**src/rtl/pong_pkg.sv**
```systemverilog
// ============================================================================
// pong_pkg : playfield and paddle geometry, position width, ball state encoding
// Revision : 1.0
// ============================================================================
`default_nettype none

package pong_pkg;

    localparam int POSITION_REG_MAX = 11;
    localparam int POSITION_WIDTH   = POSITION_REG_MAX + 1;

    localparam int FIELD_X_MIN   = 50;
    localparam int FIELD_X_MAX   = 1230;
    localparam int FIELD_Y_MIN   = 50;
    localparam int FIELD_Y_MAX   = 750;

    localparam int PADDLE_WIDTH  = 20;
    localparam int PADDLE_LENGTH = 200;

    typedef enum logic [0:0] {
        SERVE_WAIT = 1'b0,
        MOVING     = 1'b1
    } ball_state_t;

endpackage

`default_nettype wire

```
**src/rtl/frame_tick.sv**
```systemverilog
// ============================================================================
// frame_tick : one-cycle frame tick on the falling edge of vertical sync
// Revision   : 1.0
// ============================================================================
`default_nettype none

module frame_tick (
    input  logic clk,
    input  logic rst_n,
    input  logic vsync,
    output logic tick
);

    logic [1:0] vsync_hist;

    always_ff @(posedge clk or negedge rst_n) begin
        if (!rst_n) begin
            vsync_hist <= 2'b00;
        end else begin
            vsync_hist <= {vsync_hist[0], vsync};
        end
    end

    assign tick = vsync_hist[1] & ~vsync_hist[0];

endmodule

`default_nettype wire

```
**src/rtl/ball_motion.sv**
```systemverilog
// ============================================================================
// ball_motion : per-frame ball movement, wall/paddle bounces, miss count, serve
// Optional    : BALL_MOTION_MANUAL_SERVE_EN (launch waits for serve on a tick)
// Revision    : 1.0
// ============================================================================
`default_nettype none

module ball_motion
    import pong_pkg::*;
#(
    parameter int BALL_RADIUS        = 10,
    parameter int BALL_START_X       = 640,
    parameter int BALL_START_Y       = 400,
    parameter int BALL_SPEED_X       = 4,
    parameter int BALL_SPEED_Y       = 3,
    parameter int SERVE_DELAY_FRAMES = 60
) (
    input  logic                      pixel_clock,
    input  logic                      reset_n,
    input  logic                      vertical_sync,
    input  logic [POSITION_REG_MAX:0] paddle_x,
    input  logic [POSITION_REG_MAX:0] paddle_y,
    input  logic                      serve,
    output logic [POSITION_REG_MAX:0] ball_x,
    output logic [POSITION_REG_MAX:0] ball_y,
    output logic                      ball_active,
    output logic                      miss_pulse,
    output logic [7:0]                miss_count
);

    localparam int PW = POSITION_REG_MAX + 1;
    // One extra bit keeps every sum (position + constant) free of wrap-around.
    localparam int EW = POSITION_REG_MAX + 2;
    localparam int CW = (SERVE_DELAY_FRAMES > 1) ? $clog2(SERVE_DELAY_FRAMES) : 1;

    localparam logic [CW-1:0] DELAY_LAST    = CW'(SERVE_DELAY_FRAMES - 1);
    localparam logic [EW-1:0] SPEED_X       = EW'(BALL_SPEED_X);
    localparam logic [EW-1:0] SPEED_Y       = EW'(BALL_SPEED_Y);
    localparam logic [EW-1:0] RADIUS        = EW'(BALL_RADIUS);
    localparam logic [EW-1:0] Y_TOP_LIMIT   = EW'(FIELD_Y_MIN + BALL_RADIUS);
    localparam logic [EW-1:0] Y_BOT_WALL    = EW'(FIELD_Y_MAX);
    localparam logic [EW-1:0] X_RIGHT_WALL  = EW'(FIELD_X_MAX);
    localparam logic [EW-1:0] X_LEFT_LIMIT  = EW'(FIELD_X_MIN + BALL_RADIUS);
    localparam logic [EW-1:0] FACE_OFFSET   = EW'(PADDLE_WIDTH + BALL_RADIUS);
    localparam logic [EW-1:0] PADDLE_SPAN   = EW'(PADDLE_LENGTH + BALL_RADIUS);
    localparam logic [PW-1:0] START_X       = PW'(BALL_START_X);
    localparam logic [PW-1:0] START_Y       = PW'(BALL_START_Y);
    localparam logic [PW-1:0] Y_TOP_CLAMP   = PW'(FIELD_Y_MIN + BALL_RADIUS);
    localparam logic [PW-1:0] Y_BOT_CLAMP   = PW'(FIELD_Y_MAX - BALL_RADIUS);
    localparam logic [PW-1:0] X_RIGHT_CLAMP = PW'(FIELD_X_MAX - BALL_RADIUS);

    ball_state_t   state, state_next;
    logic          dir_x, dir_y, dir_x_next, dir_y_next;   // 1 = increasing
    logic [CW-1:0] delay_cnt, cnt_next;
    logic [PW-1:0] x_next, y_next;
    logic          pulse_next;
    logic [7:0]    count_next;

    logic          tick;
    logic          launch_ok;
    logic [EW-1:0] cur_x, cur_y, nx, ny, face_x, pad_top, pad_bot;
    logic          hit_top, hit_bottom, hit_right, hit_paddle, missed;

    frame_tick u_frame_tick (
        .clk   (pixel_clock),
        .rst_n (reset_n),
        .vsync (vertical_sync),
        .tick  (tick)
    );

`ifdef BALL_MOTION_MANUAL_SERVE_EN
    assign launch_ok = serve;
`else
    // Automatic launch: serve is read but cannot hold the ball back.
    assign launch_ok = serve | 1'b1;
`endif

    always_comb begin
        cur_x      = {1'b0, ball_x};
        cur_y      = {1'b0, ball_y};
        nx         = dir_x ? (cur_x + SPEED_X) : (cur_x - SPEED_X);
        ny         = dir_y ? (cur_y + SPEED_Y) : (cur_y - SPEED_Y);
        face_x     = {1'b0, paddle_x} + FACE_OFFSET;
        pad_top    = {1'b0, paddle_y};
        pad_bot    = pad_top + PADDLE_SPAN;
        hit_top    = !dir_y && (ny <= Y_TOP_LIMIT);
        hit_bottom = dir_y && ((ny + RADIUS) >= Y_BOT_WALL);
        hit_right  = dir_x && ((nx + RADIUS) >= X_RIGHT_WALL);
        hit_paddle = !dir_x && (cur_x >= face_x) && (nx <= face_x)
                     && ((cur_y + RADIUS) >= pad_top) && (cur_y <= pad_bot);
        missed     = !dir_x && !hit_paddle && (nx <= X_LEFT_LIMIT);
    end

    always_comb begin
        state_next = state;
        x_next     = ball_x;
        y_next     = ball_y;
        dir_x_next = dir_x;
        dir_y_next = dir_y;
        cnt_next   = delay_cnt;
        pulse_next = 1'b0;
        count_next = miss_count;
        if (tick) begin
            case (state)
                SERVE_WAIT: begin
                    if (delay_cnt != DELAY_LAST) begin
                        cnt_next = delay_cnt + CW'(1);
                    end else if (launch_ok) begin
                        state_next = MOVING;
                        cnt_next   = '0;
                        dir_x_next = 1'b1;
                        dir_y_next = ~dir_y;
                    end
                end
                MOVING: begin
                    x_next = nx[PW-1:0];
                    y_next = ny[PW-1:0];
                    if (hit_top) begin
                        y_next     = Y_TOP_CLAMP;
                        dir_y_next = 1'b1;
                    end else if (hit_bottom) begin
                        y_next     = Y_BOT_CLAMP;
                        dir_y_next = 1'b0;
                    end
                    if (hit_right) begin
                        x_next     = X_RIGHT_CLAMP;
                        dir_x_next = 1'b0;
                    end else if (hit_paddle) begin
                        x_next     = face_x[PW-1:0];
                        dir_x_next = 1'b1;
                    end else if (missed) begin
                        // A miss discards any Y bounce computed this tick.
                        state_next = SERVE_WAIT;
                        x_next     = START_X;
                        y_next     = START_Y;
                        dir_y_next = dir_y;
                        pulse_next = 1'b1;
                        count_next = (miss_count == 8'hFF) ? miss_count : miss_count + 8'd1;
                    end
                end
                default: state_next = SERVE_WAIT;
            endcase
        end
    end

    always_ff @(posedge pixel_clock or negedge reset_n) begin
        if (!reset_n) begin
            state      <= SERVE_WAIT;
            ball_x     <= START_X;
            ball_y     <= START_Y;
            dir_x      <= 1'b1;
            dir_y      <= 1'b1;
            delay_cnt  <= '0;
            miss_pulse <= 1'b0;
            miss_count <= 8'd0;
        end else begin
            state      <= state_next;
            ball_x     <= x_next;
            ball_y     <= y_next;
            dir_x      <= dir_x_next;
            dir_y      <= dir_y_next;
            delay_cnt  <= cnt_next;
            miss_pulse <= pulse_next;
            miss_count <= count_next;
        end
    end

    assign ball_active = (state == MOVING);

endmodule

`default_nettype wire

```
**config.mk**
```make
export PLATFORM = asap7
export DESIGN_NAME = ball_motion
export DESIGN_NICKNAME = d
export VERILOG_FILES = /design/src/rtl/pong_pkg.sv /design/src/rtl/frame_tick.sv /design/src/rtl/ball_motion.sv
export SDC_FILE = /design/constraint.sdc
export NUM_CORES = 1
export LEC_CHECK = 0
export ABC_CLOCK_PERIOD_IN_PS = 400
export BUFFER_PORTS_ARGS = -buffer_cell BUFx2_ASAP7_75t_R
export CORE_MARGIN = 1
export CORE_UTILIZATION = 38
export CORNER = BC
export DETAILED_ROUTE_END_ITERATION = 6
export GPL_TIMING_DRIVEN = 0
export MAX_ROUTING_LAYER = M5
export PLACE_DENSITY = 0.6
export SYNTH_ARGS = -nofsm -noshare
export SYNTH_HDL_FRONTEND = slang
export SYNTH_SLANG_ARGS = --single-unit
```
**constraint.sdc**
```tcl
# times in ps, capacitances in fF
create_clock -name pixel_clock -period 400 [get_ports pixel_clock]
set_input_delay 0 -clock pixel_clock [delete_from_list [all_inputs] [get_ports pixel_clock]]
set_output_delay 0 -clock pixel_clock [all_outputs]
set_load 10 [all_outputs]
```
==> impl_results.html <==
<table>
<tr><th>Metric</th><th>Value</th></tr>
<tr><th colspan="2">Worst setup path</th></tr>
<tr><td>Critical path launch point type</td><td>flop</td></tr>
<tr><td>Worst R2R Path Depth</td><td>18</td></tr>
<tr><td>Critical path peak fanout</td><td>10</td></tr>
<tr><td>Most used cell along the critical path</td><td>BUFx6f_ASAP7_75t_R</td></tr>
<tr><td>CP Class</td><td>reg2reg</td></tr>
<tr><td>Largest stage delay on the critical path</td><td>45 ps</td></tr>
<tr><td>Critical Path AT</td><td>423 ps</td></tr>
<tr><td>CP Data Required Time</td><td>432 ps</td></tr>
<tr><td>CP Capture Type</td><td>flop</td></tr>
<tr><td>Critical Path, Cell by Cell</td><td>BUFx6f -&gt; INVx3 -&gt; FAx1 -&gt; BUFx6f -&gt; AND4x1 -&gt; AND5x1 -&gt; AO31x2 -&gt; BUFx3 -&gt; NAND3x1 -&gt; AO21x1 -&gt; AO211x2 -&gt; NOR2x1 -&gt; AOI21x1 -&gt; OR4x2 -&gt; BUFx6f -&gt; BUFx12f -&gt; AOI22x1 -&gt; AND3x1</td></tr>
<tr><td>Slowest stage cell on the critical path</td><td>DFFASRHQNx1_ASAP7_75t_R</td></tr>
<tr><th colspan="2">Clocking</th></tr>
<tr><td>TritonCTS clock tree</td><td>built</td></tr>
<tr><td>Number of sinks handled by clock tree synthesis</td><td>44</td></tr>
<tr><td>Clock edge transition at the registers on the reported setup and hold paths</td><td>22 ps</td></tr>
<tr><td>CTS Buf Count</td><td>5</td></tr>
<tr><td>Clock latency at the later pin of the worst-skew pair</td><td>45 ps</td></tr>
<tr><td>Max Root-Sink Buffers</td><td>2</td></tr>
<tr><td>Cell chosen for the clock root</td><td>BUFx4_ASAP7_75t_R</td></tr>
<tr><td>H-tree lvl count</td><td>2</td></tr>
<tr><th colspan="2">Power and ir drop</th></tr>
<tr><td>Power density over cell area</td><td>22,900 nW/um^2</td></tr>
<tr><td>Static Leak</td><td>59.5 nW</td></tr>
<tr><td>Worst-case vdd ir drop</td><td>0.00450 V</td></tr>
<tr><td>Power, Total</td><td>0.00217 W</td></tr>
<tr><th colspan="2">Floorplan</th></tr>
<tr><td>Die Outline Area</td><td>281 um^2</td></tr>
<tr><td>Overall die height</td><td>16.8 um</td></tr>
<tr><td>Boundary pin count</td><td>62</td></tr>
<tr><td>Row count</td><td>54</td></tr>
<tr><td>Core Region</td><td>215 um^2</td></tr>
<tr><td>Starting density of the core</td><td>38.6%</td></tr>
<tr><td>Width of the die</td><td>16.8 um</td></tr>
<tr><th colspan="2">Placed design</th></tr>
<tr><td>Worst-case setup slack after placement</td><td>-12.8 ps</td></tr>
<tr><td>Port bufs</td><td>50</td></tr>
<tr><td>Number of placed instances with taps included</td><td>884</td></tr>
<tr><td>Placed cell areas</td><td>91.6 um^2</td></tr>
<tr><td>Half-perimeter wire length after placement</td><td>1460 um</td></tr>
<tr><td>Routability congestion estimate</td><td>0.624</td></tr>
<tr><th colspan="2">Global routing</th></tr>
<tr><td>Number of global-route vias before repair</td><td>6,149</td></tr>
<tr><td>Remaining global-route overflow</td><td>0</td></tr>
<tr><td>Global-route wire length before repair</td><td>3060 um</td></tr>
<tr><td>Pin count of the biggest net entering global routing</td><td>26</td></tr>
<tr><td>Total routing usage reported by global routing</td><td>10.7%</td></tr>
<tr><th colspan="2">STA</th></tr>
<tr><td>Fmax achieved</td><td>2.56 GHz</td></tr>
<tr><td>Number of pins exceeding their max-slew limit in the final report</td><td>0</td></tr>
<tr><td>Setup slack of the critical path after layout</td><td>9.43 ps</td></tr>
<tr><td>Worst hold slack</td><td>-1.09 ps</td></tr>
<tr><td>Max-slew headroom</td><td>64.7%</td></tr>
<tr><td>Unrepaired setup endpoints after global routing</td><td>false</td></tr>
<tr><td>Least-Margin Pin Slew</td><td>113 ps</td></tr>
<tr><td>Post-layout minimum cycle time</td><td>391 ps</td></tr>
<tr><td>Clock skew after layout</td><td>3.60 ps</td></tr>
<tr><td>Final-report hold violation count</td><td>1</td></tr>
<tr><td>Final setup fails</td><td>0</td></tr>
<tr><td>Final clock period utilization by the worst path</td><td>97.6%</td></tr>
<tr><th colspan="2">Yosys</th></tr>
<tr><td>Count of mapped cells out of synthesis</td><td>683</td></tr>
<tr><td>Post-synthesis sequential area ratio</td><td>20.1%</td></tr>
<tr><td>FFs w/ async S/R, synth</td><td>100%</td></tr>
<tr><td>Library cell occupying the most area in the post-synthesis netlist</td><td>DFFASRHQNx1_ASAP7_75t_R</td></tr>
<tr><td>Biggest area contributors in the synthesized netlist</td><td>DFFASRHQNx1_ASAP7_75t_R (20%), XNOR2x2_ASAP7_75t_R (12%), AO21x1_ASAP7_75t_R (5.2%)</td></tr>
<tr><td>Main flop type after synthesis</td><td>DFFASRHQNx1_ASAP7_75t_R</td></tr>
<tr><td>Number of different library cells in the post-synthesis netlist</td><td>48</td></tr>
<tr><td>Area share of the leading cell type in the synthesized netlist</td><td>20.1%</td></tr>
<tr><td>Synthesis warning total</td><td>1</td></tr>
<tr><td>Syn_area_per_cell</td><td>0.121 um^2</td></tr>
<tr><td>Register bit total from synthesis</td><td>44</td></tr>
<tr><td>Syn Std Cell Area</td><td>82.9 um^2</td></tr>
<tr><th colspan="2">Detailed routing</th></tr>
<tr><td>Routed vias/inst</td><td>7.44</td></tr>
<tr><td>DRC violations left</td><td>0</td></tr>
<tr><td>Detail-routed net length per standard cell</td><td>2.11 um</td></tr>
<tr><td>DRT antenna net count</td><td>0</td></tr>
<tr><td>Detailed Routing Iterations Pass 1</td><td>4</td></tr>
<tr><td>Routed Wire Length</td><td>1940 um</td></tr>
<tr><td>Vias</td><td>6,835</td></tr>
<tr><td>First-iteration detailed-routing DRC count</td><td>128</td></tr>
<tr><th colspan="2">Finish</th></tr>
<tr><td>Utilization after layout</td><td>44.2%</td></tr>
<tr><td>Fraction of final layout cells sized beyond drive strength 1</td><td>43.3%</td></tr>
<tr><td>Commonest cells after routing, fill and taps aside</td><td>BUFx2_ASAP7_75t_R (101), INVx1_ASAP7_75t_R (62), XNOR2x2_ASAP7_75t_R (60), AO21x1_ASAP7_75t_R (49)</td></tr>
<tr><td>Most common library cell in the layout ignoring fill and taps</td><td>BUFx2_ASAP7_75t_R</td></tr>
<tr><td>Post-Layout Inst Area</td><td>95.1 um^2</td></tr>
<tr><td>Net total in the final layout</td><td>840</td></tr>
<tr><td>Antenna cells</td><td>0</td></tr>
<tr><td>P&amp;R area growth vs syn</td><td>14.7%</td></tr>
<tr><td>Filler Cells Inserted</td><td>1,201</td></tr>
<tr><td>Final standard cell count with taps included and fillers excluded</td><td>919</td></tr>
<tr><th colspan="2">Flow run</th></tr>
<tr><td>Max Cap Viol</td><td>0</td></tr>
<tr><th colspan="2">Outcome</th></tr>
<tr><td>Failing checks</td><td>hold timing</td></tr>
<tr><td>Status</td><td>finished, violations left</td></tr>
<tr><th colspan="2">Worst hold path</th></tr>
<tr><td>Classification of the worst-slack hold path</td><td>in2async</td></tr>
</table>
-- path summary, 6_finish.rpt --
path	endpoint	slack, ps	start
setup / recovery	dir_y	9	ball_x[2]
setup reg to reg	dir_y	9	ball_x[2]
hold / removal	ball_x[5]	-1	reset_n
max in group asynchronous	miss_count[4]	331	reset_n
min in group pixel_clock	ball_x[0]	4	paddle_x[0]
hold reg to reg	ball_active	41	ball_active
-- routing by layer --
| metal | vias up | track usage [%] | wire (um) |
|---|---|---|---|
| M6 | 0 | - | 0 |
| M2 | 3847 | 19.6 | 797 |
| M4 | 54 | 1.42 | 134 |
| M1 | 2632 | - | - |
| M5 | 0 | 1.38 | 38 |
| M7 | - | - | 0 |
| M3 | 302 | 17.1 | 972 |
-- where the power goes --
group	total (W)	internal [W]	switching (W)	leakage, nW
sequential	0.000270	0.000226	0.0000445	5.08
clock	0.000100	0.0000357	0.0000646	0.593
combinational	0.00180	0.000856	0.000947	53.9
total	0.00217	0.00112	0.00106	59.5
-- cells in the mapped netlist, drive strengths merged, types with 2 or more instances --
cell type  instances
NOR3               6
OA222              2
BUF               54
OAI22              7
AND5               5
AO31               2
AO221             16
OAI21             18
AO32              15
AOI21             11
OR4               17
NAND3              5
OA22              10
MAJ                8
AO21              50
OA211             18
XOR2              13
OR5                2
AND3              36
OA33               2
NOR2              23
AND4              18
DFFASRHQN         44
OA21              30
OA31               2
INV               69
AO22               5
AOI22              2
NAND2             37
OR3               33
AND2              28
FA                 2
OR2               23
XNOR2             61
AOI211             6
AO211              2
-- kinds of logic after synthesis --
logic type	after synthesis	synth area share, %
adders and majority gates	10	1.76
buffers and inverters	123	8.87
xor gates and xnor gates	74	14.4
AOI/OAI and AO/OA	198	28.4
DFF	44	20.1
other	1	0.0528
and+or+nand+nor	233	26.5
-- flip-flops by register name, summed over array words and instances, names as in the netlist --
name	count
miss_count	8
u_frame_tick.vsync_hist	2
dir_x	1
ball_active	1
dir_y	1
miss_pulse	1
delay_cnt	6
ball_y	12
ball_x	12
-- stage by stage --
step                hold slack, ps  TNS, ps
finish                       -1.09        0
global route                  1.50        0
CTS                          0.750        0
detailed placement            1.13    -84.8
global placement              1.09    -85.5
floorplan                    -25.8        0
-- what timing repair did --
action | CTS | global route
pin swaps | 3 | 3
setup buffers | 5 | 7
hold endpoints to repair | 41 | 0
setup endpoints to repair | 30 | 16
hold buffers | 14 | 0
gates cloned | 0 | 1
gates resized for setup | 4 | 8
-- worst max-delay path: cells and delay by family, from the launching register on --
| family | cells | cell delay (ps) |
|---|---|---|
| buffers and inverters | 6 | 92 |
| and+or+nand+nor | 6 | 134 |
| AOI/OAI and AO/OA | 5 | 79 |
| adders and majority gates | 1 | 20 |
| DFF | 1 | 45 |
-- area by class of cell --
class                   instances  area [um^2]  area share (%)
plain buffers                  54         4.64            4.88
clock buffers                   5        0.510           0.537
clock inverters                 3        0.277           0.291
inverters                      69         3.15            3.31
multi-input cells             515         58.9            61.9
flip-flops and latches         44         16.7            17.5
well taps                     108         3.15            3.31
tie cells                      44         1.92            2.02
repair buffers                 77         5.85            6.15
(Power assumes the default switching activity.)
